## src/rtl/drops_pkg.sv

```systemverilog
// Shared constants and types for the falling-drops seven-segment counter.
// Holds the digit segment table, animation frame segments, FSM state type
// and the tank level ceiling.
package drops_pkg;

  localparam logic [3:0] LEVEL_MAX = 4'd9;

  // Animation frame patterns, segment a = bit0.
  localparam logic [6:0] SEG_A = 7'h01;
  localparam logic [6:0] SEG_G = 7'h40;
  localparam logic [6:0] SEG_D = 7'h08;

  // Active-high segment patterns for digits 0..9.
  localparam logic [6:0] DIGIT_SEG [10] = '{
    7'h3F, 7'h06, 7'h5B, 7'h4F, 7'h66,
    7'h6D, 7'h7D, 7'h07, 7'h7F, 7'h6F
  };

  typedef enum logic [1:0] {
    IDLE = 2'd0,
    F0   = 2'd1,
    F1   = 2'd2,
    F2   = 2'd3
  } anim_state_t;

  // Levels above LEVEL_MAX cannot occur; blank them rather than index past the table.
  function automatic logic [6:0] digit_seg(input logic [3:0] lvl);
    if (lvl > LEVEL_MAX) begin
      return 7'h00;
    end
    return DIGIT_SEG[lvl];
  endfunction

endpackage

```

## src/rtl/drops_edge.sv

```systemverilog
// Push-button synchronizer plus rising-edge detector.
// Ports: clk, rst (sync, active-high), din (async button), rise (one-cycle pulse).
// rise is combinational from flops: high while synced=1 and delayed=0.
module drops_edge (
  input  logic clk,
  input  logic rst,
  input  logic din,
  output logic rise
);

  logic sync1;
  logic sync2;
  logic dly;

  always_ff @(posedge clk) begin
    if (rst) begin
      sync1 <= 1'b0;
      sync2 <= 1'b0;
      dly   <= 1'b0;
    end else begin
      sync1 <= din;
      sync2 <= sync1;
      dly   <= sync2;
    end
  end

  assign rise = sync2 & ~dly;

endmodule

```

## src/rtl/drops.sv

```systemverilog
// Falling-drops tank counter (0..9) shown on a seven-segment digit.
// Ports: clk, rst (sync, active-high), ena (unused), ui_in[1]=ADD, ui_in[0]=DRAIN,
// uo_out = {busy, segments g..a}, uio_out[3:0] = level, uio_oe = 8'hFF.
// Build macro DROPS_ANIM_EN adds the 3-frame drop animation, prescaler and busy flag.
module drops
  import drops_pkg::*;
#(
  parameter int PRESCALE = 16
) (
  input  logic       clk,
  input  logic       rst,
  input  logic       ena,
  input  logic [7:0] ui_in,
  output logic [7:0] uo_out,
  output logic [7:0] uio_out,
  output logic [7:0] uio_oe
);

  logic       add_ev;
  logic       drn_ev;
  logic       single_ev;
  logic [3:0] level;
  logic [6:0] seg_nxt;
  logic       busy_nxt;

  // Inputs that have no function still need a sink.
  logic unused_ok;
  assign unused_ok = &{1'b0, ena, ui_in[7:2], 16'(PRESCALE)};

  drops_edge u_add (
    .clk  (clk),
    .rst  (rst),
    .din  (ui_in[1]),
    .rise (add_ev)
  );

  drops_edge u_drn (
    .clk  (clk),
    .rst  (rst),
    .din  (ui_in[0]),
    .rise (drn_ev)
  );

  // Simultaneous ADD and DRAIN cancel: no level change, no animation.
  assign single_ev = add_ev ^ drn_ev;

  always_ff @(posedge clk) begin
    if (rst) begin
      level <= 4'd0;
    end else if (add_ev && !drn_ev) begin
      if (level < LEVEL_MAX) level <= level + 4'd1;
    end else if (drn_ev && !add_ev) begin
      if (level != 4'd0) level <= level - 4'd1;
    end
  end

`ifdef DROPS_ANIM_EN
  localparam logic [15:0] CNT_LAST = 16'(PRESCALE - 1);

  anim_state_t state;
  anim_state_t state_nxt;
  logic [15:0] cnt;
  logic [15:0] cnt_nxt;

  always_ff @(posedge clk) begin
    if (rst) begin
      state <= IDLE;
      cnt   <= 16'd0;
    end else begin
      state <= state_nxt;
      cnt   <= cnt_nxt;
    end
  end

  always_comb begin
    state_nxt = state;
    cnt_nxt   = cnt;
    seg_nxt   = digit_seg(level);
    busy_nxt  = 1'b0;

    // A fresh event always restarts from frame0, even mid-animation
    // (including saturated events that leave the level untouched).
    if (single_ev) begin
      state_nxt = F0;
      cnt_nxt   = 16'd0;
    end else if (state != IDLE) begin
      if (cnt == CNT_LAST) begin
        cnt_nxt = 16'd0;
        case (state)
          F0:      state_nxt = F1;
          F1:      state_nxt = F2;
          default: state_nxt = IDLE;
        endcase
      end else begin
        cnt_nxt = cnt + 16'd1;
      end
    end

    // Display follows the current state; output flops add one cycle.
    case (state)
      F0: begin
        seg_nxt  = SEG_A;
        busy_nxt = 1'b1;
      end
      F1: begin
        seg_nxt  = SEG_G;
        busy_nxt = 1'b1;
      end
      F2: begin
        seg_nxt  = SEG_D;
        busy_nxt = 1'b1;
      end
      default: begin
        seg_nxt  = digit_seg(level);
        busy_nxt = 1'b0;
      end
    endcase
  end
`else
  always_comb begin
    seg_nxt  = digit_seg(level);
    busy_nxt = 1'b0;
  end
`endif

  always_ff @(posedge clk) begin
    if (rst) begin
      uo_out  <= 8'h3F;
      uio_out <= 8'h00;
    end else begin
      uo_out  <= {busy_nxt, seg_nxt};
      uio_out <= {4'h0, level};
    end
  end

  assign uio_oe = 8'hFF;

endmodule

```

## config.mk

```make
export PLATFORM = asap7
export DESIGN_NAME = drops
export DESIGN_NICKNAME = d
export VERILOG_FILES = /design/src/rtl/drops_pkg.sv /design/src/rtl/drops_edge.sv /design/src/rtl/drops.sv
export SDC_FILE = /design/constraint.sdc
export NUM_CORES = 1
export LEC_CHECK = 0
export BUFFER_PORTS_ARGS = -buffer_cell BUFx2_ASAP7_75t_R
export CAP_MARGIN = 15
export CORE_MARGIN = 1
export CORE_UTILIZATION = 50
export CORNER = TC
export CTS_BUF_LIST = BUFx8_ASAP7_75t_R
export DETAILED_ROUTE_END_ITERATION = 8
export GPL_TIMING_DRIVEN = 0
export PLACE_DENSITY_LB_ADDON = 0.05
export SKIP_LAST_GASP = 1
export SLEW_MARGIN = 20
export SYNTH_ARGS = -nofsm -noshare
export SYNTH_HDL_FRONTEND = slang
export SYNTH_SLANG_ARGS = --single-unit
export TNS_END_PERCENT = 1
```

## constraint.sdc

```tcl
# times in ps, capacitances in fF
create_clock -name clk -period 295 [get_ports clk]
set_clock_uncertainty 15 [all_clocks]
set_input_delay 44.25 -clock clk [delete_from_list [all_inputs] [get_ports clk]]
set_output_delay 44.25 -clock clk [all_outputs]
set_load 1 [all_outputs]
```

## asap7_excerpts/config.mk

```make
# From asap7/config.mk (excerpt)
# A value set with ?= is a default, which the design's own settings replace.
export DONT_USE_CELLS          = *x1p*_ASAP7* *xp*_ASAP7*
export DONT_USE_CELLS          += SDF* ICG*
export IO_PLACER_H             ?= M4
export IO_PLACER_V             ?= M5
export PLACE_DENSITY ?= 0.60
export MIN_ROUTING_LAYER       ?= M2
export MIN_CLK_ROUTING_LAYER   ?= M4
export MAX_ROUTING_LAYER       ?= M7
```

## asap7_excerpts/tech.lef

```lef
# From asap7/lef/asap7_tech_1x_201209.lef (excerpt)
LAYER M2
  TYPE ROUTING ;
  DIRECTION HORIZONTAL ;
  WIDTH 0.018 ;
  PITCH 0.045 0.036 ;
END M2
LAYER M3
  TYPE ROUTING ;
  DIRECTION VERTICAL ;
  PITCH 0.036 ;
  WIDTH 0.018 ;
END M3
LAYER M4
  TYPE ROUTING ;
  DIRECTION HORIZONTAL ;
  PITCH 0.048 ;
  WIDTH 0.024 ;
END M4
LAYER M5
  TYPE ROUTING ;
  DIRECTION VERTICAL ;
  PITCH 0.048 ;
  WIDTH 0.024 ;
END M5
LAYER M6
  TYPE ROUTING ;
  DIRECTION HORIZONTAL ;
  PITCH 0.064 ;
  WIDTH 0.032 ;
END M6
LAYER M7
  TYPE ROUTING ;
  DIRECTION VERTICAL ;
  PITCH 0.064 ;
  WIDTH 0.032 ;
  TYPE ROUTING ;
  DIRECTION VERTICAL ;
END M7
# From asap7/lef/asap7sc7p5t_28_R_1x_220121a.lef (excerpt)
SITE asap7sc7p5t
  CLASS CORE ;
  SIZE 0.054 BY 0.270 ;
END asap7sc7p5t
```

## asap7_excerpts/setRC.tcl

```tcl
# From asap7/setRC.tcl (excerpt)
# kohm/um and fF/um, for estimates until the routed wires are extracted.
set_layer_rc -layer M2 -resistance 4.62311E-02 -capacitance 1.84542E-01
set_layer_rc -layer M3 -resistance 3.63251E-02 -capacitance 1.53955E-01
set_layer_rc -layer M4 -resistance 2.03083E-02 -capacitance 1.89434E-01
set_layer_rc -layer M5 -resistance 1.93005E-02 -capacitance 1.71593E-01
set_layer_rc -layer M6 -resistance 1.18619E-02 -capacitance 1.76146E-01
set_layer_rc -layer M7 -resistance 1.25311E-02 -capacitance 1.47030E-01
set_wire_rc -signal -resistance 3.23151E-02 -capacitance 1.73323E-01
set_wire_rc -clock -resistance 5.13971E-02 -capacitance 1.44549E-01
```

## asap7_excerpts/cells.lib

```liberty
/* Excerpt of the cell library that the flow read, with its values unchanged. Cells: for some kinds
   of gate, the type with the most total area after synthesis (run 1). It also covers part of the
   worst setup path after layout (run 1). Delay tables are given for some arcs of that path. The
   other tables are samples, cut to their first index points. All files have the units and
   conditions of the first. Everything else is left out. */
/* asap7/lib/NLDM/asap7sc7p5t_AO_RVT_TT_nldm_211120.lib.gz */
library (asap7sc7p5t_AO_RVT_TT_nldm_211120) {
  delay_model : table_lookup;
  capacitive_load_unit (1,ff);
  leakage_power_unit : "1pW";
  time_unit : "1ps";
  voltage_unit : "1V";
  nom_temperature : 25;
  nom_voltage : 0.7;
  operating_conditions (PVT_0P7V_25C) {
    process : 1;
    temperature : 25;
    voltage : 0.7;
  }
  power_lut_template (power_template_7x7_x1) {
    variable_1 : input_transition_time;
    variable_2 : total_output_net_capacitance;
  }
  cell (AO21x1_ASAP7_75t_R) {
    area : 0.08748;
    leakage_power () {
      value : 121.333;
    }
    pin (Y) {
      direction : output;
      function : "(A1 * A2) + (B)";
      internal_power () {
        related_pin : "B";
        when : "(!A1 * !A2)";
        rise_power (power_template_7x7_x1) {
          index_1 ("5, 10");
          index_2 ("0.72, 1.44");
          values ( \
            "0.101072, 0.105126", \
            "0.096912, 0.100737" \
          );
        }
      }
    }
    pin (A1) {
      direction : input;
      capacitance : 0.556025;
    }
    pin (A2) {
      direction : input;
      capacitance : 0.57002;
    }
    pin (B) {
      direction : input;
      capacitance : 0.570737;
    }
  }
}
/* asap7/lib/NLDM/asap7sc7p5t_INVBUF_RVT_TT_nldm_220122.lib.gz */
library (asap7sc7p5t_INVBUF_RVT_TT_nldm_211120) {
  lu_table_template (delay_template_7x7_x1) {
    variable_1 : input_net_transition;
    variable_2 : total_output_net_capacitance;
  }
  cell (BUFx2_ASAP7_75t_R) {
    area : 0.0729;
    leakage_power () {
      value : 136.426;
    }
    pin (Y) {
      direction : output;
      function : "A";
    }
    pin (A) {
      direction : input;
      capacitance : 0.534279;
    }
  }
  cell (INVx1_ASAP7_75t_R) {
    area : 0.04374;
    leakage_power () {
      value : 51.1588;
    }
    pin (Y) {
      direction : output;
      function : "!A";
      timing () {
        related_pin : "A";
        timing_sense : negative_unate;
        timing_type : combinational;
        cell_rise (delay_template_7x7_x1) {
          index_1 ("5, 10, 20, 40, 80, 160, 320");
          index_2 ("0.72, 1.44, 2.88, 5.76, 11.52, 23.04, 46.08");
          values ( \
            "6.90715, 9.84125, 15.5755, 26.9756, 49.6911, 95.0852, 185.841", \
            "8.69936, 11.6159, 17.3129, 28.738, 51.4415, 96.774, 187.526", \
            "11.5932, 15.2686, 21.1646, 32.4575, 55.0418, 100.506, 191.151", \
            "15.6899, 20.6986, 28.2361, 39.9619, 62.513, 107.798, 198.791", \
            "21.0838, 28.1233, 38.7407, 54.3196, 77.9532, 123.03, 213.516", \
            "28.5652, 38.3047, 53.061, 74.7708, 106.1, 154.007, 243.749", \
            "38.8422, 52.0426, 72.259, 102.852, 146.785, 210.057, 305.864" \
          );
        }
      }
    }
    pin (A) {
      direction : input;
      capacitance : 0.619928;
    }
  }
}
/* asap7/lib/NLDM/asap7sc7p5t_SEQ_RVT_TT_nldm_220123.lib */
library (asap7sc7p5t_SEQ_RVT_TT_nldm_220123) {
  power_lut_template (passive_power_template_7x1) {
    variable_1 : input_transition_time;
  }
  cell (DFFHQNx1_ASAP7_75t_R) {
    area : 0.2916;
    leakage_power () {
      value : 229.737;
    }
    pin (QN) {
      direction : output;
      function : "IQN";
    }
    pin (CLK) {
      direction : input;
      capacitance : 0.474736;
      internal_power () {
        when : "(!D * !QN)";
        fall_power (passive_power_template_7x1) {
          index_1 ("5, 10, 20");
          values ( \
            "0.573837, 0.570405, 0.564506" \
          );
        }
      }
    }
    pin (D) {
      direction : input;
      capacitance : 0.558822;
    }
    ff (IQN,IQNN) {
      clocked_on : "CLK";
      next_state : "!D";
    }
  }
}
/* asap7/lib/NLDM/asap7sc7p5t_SIMPLE_RVT_TT_nldm_211120.lib.gz */
library (asap7sc7p5t_SIMPLE_RVT_TT_nldm_211120) {
  lu_table_template (delay_template_7x7_x1) {
    variable_1 : input_net_transition;
    variable_2 : total_output_net_capacitance;
  }
  cell (AND3x2_ASAP7_75t_R) {
    area : 0.10206;
    pin (Y) {
      direction : output;
      function : "(A * B * C)";
      timing () {
        related_pin : "C";
        timing_sense : positive_unate;
        timing_type : combinational;
        cell_rise (delay_template_7x7_x1) {
          index_1 ("5, 10, 20, 40, 80, 160, 320");
          index_2 ("1.44, 2.88, 5.76, 11.52, 23.04, 46.08, 92.16");
          values ( \
            "28.4728, 32.6831, 39.7317, 52.047, 75.2912, 121.055, 212.298", \
            "29.4697, 33.7003, 40.7189, 53.0477, 76.2964, 122.062, 213.306", \
            "31.2282, 35.4503, 42.4822, 54.8021, 78.0484, 123.815, 215.06", \
            "34.4081, 38.6783, 45.7225, 58.0722, 81.328, 127.091, 218.334", \
            "39.4322, 43.8043, 50.9881, 63.4838, 86.8815, 132.658, 223.892", \
            "46.8616, 51.4151, 58.7576, 71.4573, 94.9585, 140.929, 232.218", \
            "57.3163, 62.2785, 70.1061, 83.1263, 106.639, 152.69, 244.015" \
          );
        }
      }
    }
    pin (A) {
      direction : input;
      capacitance : 0.590458;
    }
    pin (B) {
      direction : input;
      capacitance : 0.550805;
    }
    pin (C) {
      direction : input;
      capacitance : 0.584114;
    }
  }
  cell (NOR2x1_ASAP7_75t_R) {
    area : 0.08748;
    leakage_power () {
      value : 82.0628;
    }
    pin (Y) {
      direction : output;
      function : "(!A * !B)";
    }
    pin (A) {
      direction : input;
      capacitance : 1.00136;
    }
    pin (B) {
      direction : input;
      capacitance : 1.01718;
    }
  }
  cell (OR3x1_ASAP7_75t_R) {
    area : 0.08748;
    pin (Y) {
      direction : output;
      function : "(A) + (B) + (C)";
      timing () {
        related_pin : "C";
        timing_sense : positive_unate;
        timing_type : combinational;
        cell_rise (delay_template_7x7_x1) {
          index_1 ("5, 10, 20, 40, 80, 160, 320");
          index_2 ("0.72, 1.44, 2.88, 5.76, 11.52, 23.04, 46.08");
          values ( \
            "14.2553, 17.3658, 23.2396, 34.7111, 57.4736, 102.87, 193.593", \
            "16.0139, 19.159, 25.0419, 36.5235, 59.279, 104.677, 195.392", \
            "19.1532, 22.2542, 28.1275, 39.6234, 62.4006, 107.812, 198.546", \
            "23.645, 26.787, 32.7036, 44.2243, 67.0239, 112.446, 203.179", \
            "29.68, 32.863, 38.6719, 50.3791, 73.158, 118.585, 209.32", \
            "37.4762, 40.8174, 46.7366, 58.2082, 81.0515, 126.735, 217.438", \
            "46.9761, 50.6463, 56.7742, 68.2082, 91.0297, 136.649, 227.424" \
          );
        }
      }
    }
    pin (A) {
      direction : input;
      capacitance : 0.591509;
    }
    pin (B) {
      direction : input;
      capacitance : 0.553062;
    }
    pin (C) {
      direction : input;
      capacitance : 0.553348;
    }
  }
}
```

# After elaboration in Yosys (flattened, before gate mapping)
# Memory sizes are Yosys's and may differ from the RTL's.
# Index checks and enable logic that the tools add are counted.
# totals
memories,1
rom_bits,112
in_bits,11
output_inout_bits,24
wordCells,40
ff_bits,26
# op_classes
n_addsub,2
n_eq_ne,1
n_mux,9
reduce_logical,8
bitwise,5
order_cmp,3
# memory_table
name,words,width,read_ports,rd_ports_with_merged_regs,write_ports,line,source
(name not given),16,7,1,0,0,drops_pkg.sv:31,return DIGIT_SEG[lvl];
# ops
op,n
$mux W7,4
$mux W4,4
$ge A5 B5 Y1 const B,1
$not A4 Y5,1
$add A4 B1 Y4 const B,1
$gt A4 B4 Y1 const B,1
$lt A4 B4 Y1 const B,1
$reduce_bool A2 Y1,2
$reduce_bool A4 Y1,1
$sub A4 B1 Y4 const B,1
$reduce_and A3 Y1,1
$and A1 B1 Y1,2
$logic_and A1 B1 Y1,2
$logic_not A1 Y1,2
$ne A2 B1 Y1 const B,1
$not A1 Y1,2
$mux W1,1

# Logic depth before layout (Yosys ltp)
# Gate-level depths: netlist (run 1).
# logic_depth
ltp_word,6
depth_mapped,8
mapped_depth_nobuf,8

# Modules after synthesis
# From an unflattened synthesis (run 1), not the netlist that was laid out.
# unflattened
hier_cells,120
area_unflattened_um2,15.017
# modules_own_cells
mod,area_per_inst_um2,n_inst,seq_area_each_um2,cells_each
drops,12.131,1,4.374,102
drops_edge,1.443,2,0.875,9

# Worst setup path after synthesis (run 1)
# Ideal clock, no wire load.
# synth_path
path_type,reg-to-reg
start,reg u_add.sync2
end,reg level[2]
setup_slack_ps,28.8
n_path_buf,0
required_time_ps,259.8
path_stages_with_launch,9
t_arrival_ps,231.0
synth_period_minus_slack_ps,266.2
setup_ps,20.2
path_cell_list,DFFHQNx1 -> INVx2 -> OA211x2 -> INVx1 -> FAx1 -> INVx1 -> OA211x2 -> OR3x1 -> AND3x2
# synth_between
elab_chain_cells,5
word_cells_on_any_way,9
cone_classes,eq/ne: 1; mux: 1; bitwise: 1; reduce/logical: 6
# synth_lines
element,line,source
from (decl),drops_edge.sv:12,logic sync2;
from (signal assigned),drops_edge.sv:22,sync2 <= sync1;
$and A1 B1 Y1 (*),drops_edge.sv:27,assign rise = sync2 & ~dly;
$logic_not A1 Y1,drops.sv:52,end else if (drn_ev && !add_ev) begin
$logic_and A1 B1 Y1,drops.sv:52,
$reduce_bool A2 Y1 (no line),n/a,
$reduce_and A3 Y1 (no line),n/a,
to (signal assigned),drops.sv:51,if (level < LEVEL_MAX) level <= level + 4'd1;
to (signal assigned),drops.sv:53,if (level != 4'd0) level <= level - 4'd1;
to (decl),drops.sv:22,logic [3:0] level;
# Every way passes the cells marked *; elsewhere a longest branch is shown, timed or not.
# A chain may end at the register's enable or synchronous reset.

# Worst setup path after layout (run 1)
# Ends and elaborated chain as after synthesis.

# Cells and area after synthesis (run 1), for the excerpt's cell types
# synth_cell_usage
lib_cell,n,total_area_um2
DFFHQNx1,21,6.124
AO21x1,13,1.137
BUFx2,15,1.094
INVx1,19,0.831
NOR2x1,9,0.787
OR3x1,4,0.350
AND3x2,1,0.102
types not in the excerpt (17),33,3.412
all cells,115,13.836

# Slew, load and delay along the final worst setup path (run 1)
# Loads are pin plus wire capacitance. Wire resistance can move a delay away from a plain table lookup.
# layout_launch
path_type,reg-to-reg
launch_clock_arrival_ps,44.2
# layout_path_arcs
lib_cell,arc,edge_in_out,wire_delay_in_ps,input_slew_ps,load_fF,cell_delay_ps
DFFHQNx1,CLK -> QN,rise -> rise,0.0,14.8,2.28,59.6
INVx2,A -> Y,rise -> fall,0.2,32.4,1.39,11.3
OA211x2,C -> Y,fall -> fall,0.1,12.1,2.12,41.2
INVx1,A -> Y,fall -> rise,0.3,18.0,2.85,20.1
FAx1,CI -> CON,rise -> fall,0.3,29.4,1.37,25.8
INVx1,A -> Y,fall -> rise,0.1,33.0,0.50,12.8
OA211x2,C -> Y,rise -> rise,0.0,13.6,1.78,29.9
OR3x1,C -> Y,rise -> rise,0.2,16.1,0.69,17.8
AND3x2,C -> Y,rise -> rise,0.1,10.2,0.64,27.1
# layout_capture
t_arrival_ps,291.1
required_time_ps,313.2
setup_slack_ps,22.1

==> results of run 1 <==
through the flow:
stage                     cells  cell area (µm²)  hold slack, ps  setup slack, ps
final                       182             17.0            3.32             22.1
after detailed placement    178             16.4            34.4             20.2
after CTS                   182             17.0            3.58             21.8
after floorplan             126             14.3            26.5             28.8
after global routing        182             17.0            3.21             14.6
after global placement      178             16.4            34.4             21.6
layout by cell type (no fill, tap or decap), types with 2 or more instances in the layout:
| cell type | n |
|---|---|
| OA211x2 | 3 |
| INVx1 | 20 |
| TIEHIx1 | 8 |
| TIELOx1 | 5 |
| OAI21x1 | 2 |
| BUFx2 | 29 |
| AND4x1 | 3 |
| NAND2x1 | 8 |
| OR3x1 | 4 |
| AND3x1 | 2 |
| AO21x1 | 13 |
| DFFHQNx1 | 21 |
| AND2x2 | 3 |
| OA21x2 | 2 |
| BUFx8 | 3 |
| NOR2x1 | 9 |
worst max path at each step:
stage                                start                    end  slack (ps)  cells after the start
global placement    u_add.sync2$_SDFF_PP0_  level[2]$_SDFFE_PP0P_          22                      8
detailed placement  u_add.sync2$_SDFF_PP0_  level[2]$_SDFFE_PP0P_          20                      8
global route        u_add.sync2$_SDFF_PP0_  level[2]$_SDFFE_PP0P_          15                      8
finish              u_add.sync2$_SDFF_PP0_  level[2]$_SDFFE_PP0P_          22                      8
CTS                 u_add.sync2$_SDFF_PP0_  level[2]$_SDFFE_PP0P_          22                      8
floorplan           u_add.sync2$_SDFF_PP0_  level[2]$_SDFFE_PP0P_          29                      8
cell usage after synthesis:
cell | number | area share (%)
FAx1 | 1 | 1.5
BUFx2 | 15 | 7.9
AND3x2 | 1 | 0.74
INVx2 | 1 | 0.42
BUFx6f | 1 | 1.1
NAND2x1 | 8 | 5.1
BUFx4f | 1 | 0.84
AND4x1 | 3 | 2.2
BUFx3 | 1 | 0.63
TIEHIx1 | 1 | 0.32
DFFHQNx1 | 21 | 44
OA211x2 | 3 | 2.5
AO221x1 | 1 | 1.1
OAI21x1 | 2 | 1.7
AOI211x1 | 1 | 1.3
AND3x1 | 2 | 1.3
INVx1 | 19 | 6.0
OR3x1 | 4 | 2.5
AO21x1 | 13 | 8.2
XOR2x2 | 1 | 1.2
OA21x2 | 2 | 1.5
TIELOx1 | 1 | 0.32
AND2x2 | 3 | 1.9
NOR2x1 | 9 | 5.7
cell families after synthesis:
group | count (synthesis)
AO/OA/AOI/OAI | 22
XOR/XNOR | 1
adder cells (fa/ha/maj) | 1
buffers and inverters | 38
flip-flops | 21
other | 2
AND/OR/NAND/NOR | 30
layer usage:
| layer | up-vias | wire length [µm] |
|---|---|---|
| M1 | 388 | - |
| M6 | 0 | 0 |
| M4 | 15 | 21 |
| M3 | 32 | 91 |
| M7 | - | 0 |
| M5 | 0 | 12 |
| M2 | 416 | 64 |
power breakdown:
part           switching, mW  internal (mW)  total, mW
Combinational         0.0152         0.0146     0.0298
Clock                 0.0251         0.0353     0.0604
Sequential           0.00167         0.0904     0.0921
final cells by class:
type | instances | area (µm²) | area share [%]
multi-input combinational | 54 | 5.29 | 31.1
clock inverter | 1 | 0.0437 | 0.257
sequential | 21 | 6.12 | 36.0
tie | 13 | 0.569 | 3.34
timing repair buffer | 14 | 1.02 | 6.00
buffer | 18 | 1.44 | 8.48
inverter | 20 | 0.889 | 5.23
clock buffer | 3 | 0.525 | 3.08
tap | 38 | 1.11 | 6.51
==> summary.md, run 1 <==
| Metric | Value |
|---|---|
| Remaining Overflow, GRT | 0 |
| Synthesis Warnings | 1 |
| Tmin final | 273 ps |
| CTS tree | built |
| Worst Path Required | 313 ps |
| Iteration-0 DRC Markers | 14 |
| Startpoint types | register |
| Num CTS Buffers | 3 |
| H-Tree Depth | 1 |
| Largest net degree at the start of global routing | 12 |
| Drt wl/cell | ~1.0 µm |
| Final Slew Violations | 0 |
| R2r worst-path depth | 8 |
| Largest reg by FF count | uo_out |
| DRT Wirelength | 190 µm |
| Max FFs per register | 7 |
| Mean post-synth cell area | about 0.12 µm² |
| Port bufs | 14 |
| Rel. slew slack | between 80% and 90% |
| Setup Fix Bufs, Post-CTS | 0 |
| Initial Util | 52.0% |
| Clock sink total | 21 |
| CP Capture Type | register |
| Cell at the root of the clock tree | BUFx8 |
| Peak VDD IR | around 5400 µV |
| GRT Resource Usage Total | 4.72% |
| Arrival time worst endpoint | 291 ps |
| Setup_tns | 0 ps |
| Final Hold Viols | 0 |
| WHS Endpoint | u_drn.sync1$_SDFF_PP0_ |
| Post-layout util | 64.0% |
| Total leakage power | 15.8 nW |
| Reg2reg end | level[2]$_SDFFE_PP0P_ |
| Longest Clk Path Bufs | 2 |
| Worst-Margin Slew | 51.1 ps |
| Max-cap violations | 0 |
| Post-synthesis adder-cell area fraction | 1.48% |
| Worst-skew pair later-pin latency | 44 ps |
| Die footprint | 52.7 µm² |
| Worst hold path startpoint | ui_in[0] |
| RSZ-0062 raised after global routing | false |
| WP buf/inv | 3 |
| Vias | 851 |
| Critical path peak fanout | 3 |
| Distinct cell type count after synthesis | 24 |
| Worst hold path cell count | 2 |
| Pwr Total | 0.182 mW |
| Vias in the first global route | 822 |
| CP top delay family | compound AO/OA/AOI/OAI gates |
| First-pass GRT wire length | 316 µm |
| Reg2reg setup slack | ~22 ps |
| Final period utilization | 92.5% |
| Cell area after synthesis | 13.8 µm² |
| Detailed Place HPWL | 156 µm |
| Layout cell share with drive strength beyond 1 | 31.9% |
| Simple-gate share of the synthesized area | between 10% and 20% |
| Reg-to-Reg Start | u_add.sync2$_SDFF_PP0_ |
| Filler Cells Inserted | 160 |
| Peak Freq | 3.66 GHz |
| Min-Delay Path Class | in2reg |
| Register bit total from synthesis | 21 |
| XOR/XNOR Fraction of Synth Area | under 10% |
| Compound-cell area share of the yosys netlist | 16.2% |
| M3 Use GR | under 10% |
| M2 usage | 8.18% |
| IO Pins | 35 |
| Via density | 4.68 |
| Post-synthesis sequential area ratio | 44.3% |
| CP Cell Sequence | INVx2 > OA211x2 > INVx1 > FAx1 > INVx1 > OA211x2 > OR3x1 > AND3x2 |
| Area growth, synth to finish | 23.0% |
| Main combinational cell family by area after synthesis | simple AND/OR/NAND/NOR gates |
| Syn Inst Count | 115 |
| Site Rows | 19 |
| Outcome | finished, final reports clean |
| Largest regs | uo_out: 7 flops, level: 4 flops, uio_out: 4 flops |
| M4 usage | 2.52% |
| Routability congestion estimate | between 0.5 and 0.6 |
| Pwr dens | roughly 11,000 mW/mm² |
| Number of gates resized after cts | 0 |
| Post-route DRC | 0 |
| Ant. Diodes | 0 |
| Clock transition at path regs | 15 ps |
| Core area | ~27 µm² |
| Hold_buf cts | 0 |
| Die X | between 7 and 8 µm |
| Setup violators final | 0 |
| CP max stage cell | DFFHQNx1 |
| DIE HEIGHT | 7.26 µm |
| Top Usage Layer GRT | M3 |
| Worst setup path class | reg2reg |
| Nets@finish | between 150 and 200 |
| DR pass1 iterations | 3 |
| Slowest cell delay on critical path | approximately 60 ps |
| Routed Antenna Nets | 0 |
(Power assumes the default switching activity.)
==> run 2, diff against run 1 <==
- CORE_UTILIZATION: 50 -> 52
- REMOVE_ABC_BUFFERS: unset -> 1
==> run 2 against run 1 <==
Clock power up 1%. Final cell count shrank 11%. Utilization fell by 1.8 points. Sequential power rose by 2.3%. Global-route usage is 0.082 points lower. Sequential share of layout area grew 3.5 points. Critical path depth down 2. Count of clock-buffer cells in the layout unchanged. Sequential cell count stayed put. Die area down 2.8%. Hold slack got worse by 0.092 ps. Non-clock buffer count fell by 18. Critical path type unchanged. Largest power group unchanged. Highest routed layer unchanged.
==> summary.md, run 2 (synthesis results as in run 1) <==
| Metric | Value |
|---|---|
| Worst-case hold slack | 3.23 ps (-0.0923 ps) |
| Post-route DRC | 0 (unchanged) |
| Total leakage power | 13.0 nW (-18%) |
| Most frequent cells in the layout | DFFHQNx1 (21), INVx1 (20), BUFx2 (14) |
| Final Slew Violations | 0 (unchanged) |
| Outcome | finished, final reports clean |
| Max FFs per register | 7 (unchanged) |
| Post-Place Cell Area | 14.9 µm² (-9.1%) |
| Worst Path Required | 313 ps (about the same) |
| Area growth, synth to finish | 12.1% |
| Crit path to | level[2]$_SDFFE_PP0P_ |
| DIE HEIGHT | 7.16 µm (-1.4%) |
| RSZ-0062 raised after global routing | false |
| Reg-to-Reg Start | level[1]$_SDFFE_PP0P_ |
| Longest Clk Path Bufs | 2 (unchanged) |
| Setup Fix Bufs, Post-CTS | 0 (unchanged) |
| Final Hold Viols | 0 (unchanged) |
| IO Pins | 35 (unchanged) |
| Pwr dens | 11,500 mW/mm² (+7.6%) |
| Vias in the first global route | 789 (-4.0%) |
| Worst-skew pair later-pin latency | 44 ps (about the same) |
| DRT Wirelength | 179 µm (-5.8%) |
| Site Rows | 18 (-1) |
| Worst setup path class | reg2reg |
| Setup_tns | 0 ps (unchanged) |
| Largest regs | uo_out: 7 flops, level: 4 flops, uio_out: 4 flops |
| Startpoint types | register |
| Reg2reg end | level[2]$_SDFFE_PP0P_ |
| Final period utilization | 95.3% (+2.8 points) |
| Via density | 5.12 (+9.4%) |
| Remaining Overflow, GRT | 0 (unchanged) |
| Hold_buf cts | 0 (unchanged) |
| Arrival time worst endpoint | 299 ps (+8 ps) |
| Initial Util | 55.5% (+3.5 points) |
| Tmin final | 281 ps (+8.35 ps) |
| Detailed Place HPWL | 136 µm (-13%) |
| Routed length on M3 | 79 µm (-13%) |
| CP Capture Type | register |
| Sequential cell area | 6.12 µm² (unchanged) |
| Worst-Margin Slew | 104 ps (+52.7 ps) |
| H-Tree Depth | 1 (unchanged) |
| DR pass1 iterations | 2 (-1) |
| R2r worst-path depth | 6 (-2) |
| Slowest cell delay on critical path | 86 ps (+27 ps) |
| Commonest non-fill, non-tap cell in the layout | DFFHQNx1 |
| CTS tree | built |
| Multi-input logic area | 5.29 µm² (unchanged) |
| CP Cell Sequence | INVx1 > FAx1 > INVx1 > OA211x2 > OAI21x1 > AND3x2 |
| Largest reg by FF count | uo_out |
| Port bufs | 14 (unchanged) |
| Num CTS Buffers | 3 (unchanged) |
| Peak VDD IR | 4250 µV (-22%) |
| Drt wl/cell | 1.10 µm (+5.8%) |
| GRT Resource Usage Total | 4.64% (-0.082 points) |
| Clock transition at path regs | 15 ps (about the same) |
| Core area | 24.9 µm² (-6.2%) |
| Min-Delay Path Class | in2reg |
| Most frequent cell on the critical path | INVx1 |
| CP max stage cell | DFFHQNx1 |
| First-pass GRT wire length | 305 µm (-3.5%) |
| Rel. slew slack | 67.6% (-16 points) |
| Wire length on M4 | 27 µm (+29%) |
| Routed Antenna Nets | 0 (unchanged) |
| Nets@finish | 139 (-11%) |
| Number of gates resized after cts | 0 (unchanged) |
| M2 WL | 64 µm (unchanged) |
| Die footprint | 51.2 µm² (-2.8%) |
| Clock sink total | 21 (unchanged) |
| Ant. Diodes | 0 (unchanged) |
| Filler Cells Inserted | 157 (-1.9%) |
| Die X | 7.16 µm (-1.4%) |
| Peak Freq | 3.56 GHz (-3.0%) |
| Worst setup path start | level[1]$_SDFFE_PP0P_ |
| Routability congestion estimate | 0.508 (+1.6%) |
| Iteration-0 DRC Markers | 16 (+2) |
| Reg2reg setup slack | 14 ps (-8 ps) |
| Largest net degree at the start of global routing | 16 (+4) |
| Critical path peak fanout | 11 (+8) |
| Vias | 829 (-2.6%) |
| Final instance area | 15.5 µm² (-8.8%) |
| Setup violators final | 0 (unchanged) |
| Cell at the root of the clock tree | BUFx8 |
| Max-cap violations | 0 (unchanged) |
| Layout cell share with drive strength beyond 1 | 22.2% (-9.7 points) |
## run 2: metrics by stage
| step | worst slack [ps] | utilization (%) | power, mW | std cells |
|---|---|---|---|---|
| after floorplan | 23.3 | - | 0.115 | 108 |
| after global routing | 3.71 | 62.2 | 0.183 | 162 |
| after CTS | 13.2 | 62.2 | 0.179 | 162 |
| after detailed placement | 10.5 | 59.9 | 0.120 | 158 |
| final | 13.8 | 62.2 | 0.179 | 162 |
| after global placement | 10.1 | 59.9 | 0.120 | 158 |
## run 2: how the worst min path moves through the flow
stage / startpoint / endpoint / cells past startpoint
6_report: ui_in[0] / u_drn.sync1$_SDFF_PP0_ / 2
5_1_grt: ui_in[0] / u_drn.sync1$_SDFF_PP0_ / 2
4_1_cts: ui_in[0] / u_drn.sync1$_SDFF_PP0_ / 2
3_5_place_dp: u_drn.sync1$_SDFF_PP0_ / u_drn.sync2$_SDFF_PP0_ / 1
3_3_place_gp: u_add.sync1$_SDFF_PP0_ / u_add.sync2$_SDFF_PP0_ / 1
2_1_floorplan: rst / u_add.dly$_SDFF_PP0_ / 1
## run 2: worst max-delay path, delay by kind of cell, from the launching register on
kind	cells	cell delay, ps
flip-flops	1	86
adder cells (fa/ha/maj)	1	37
AO/OA/AOI/OAI	2	53
buffers and inverters	2	48
AND/OR/NAND/NOR	1	28
## run 2: cell type report
class                      instances  share of cell area (%)
sequential                        21                    39.5
multi-input combinational         54                    34.1
tap                               36                    6.77
timing repair buffer              14                    6.58
inverter                          20                    5.73
tie                               13                    3.67
clock buffer                       3                    3.38
clock inverter                     1                   0.282
## run 2: per-layer routing
metal	track usage [%]	share of wire [%]	vias up
M2	8.64	36	428
M5	2.28	3.9	0
M3	8.36	44	37
M7	0	0	-
M1	-	-	352
M6	0	0	0
M4	3.80	15	12
## run 2: report_power, final
group / switching (mW) / internal [mW] / total, mW
clock: 0.0260 / 0.0353 / 0.0613
combinational: 0.0120 / 0.0113 / 0.0233
sequential: 0.00386 / 0.0904 / 0.0942
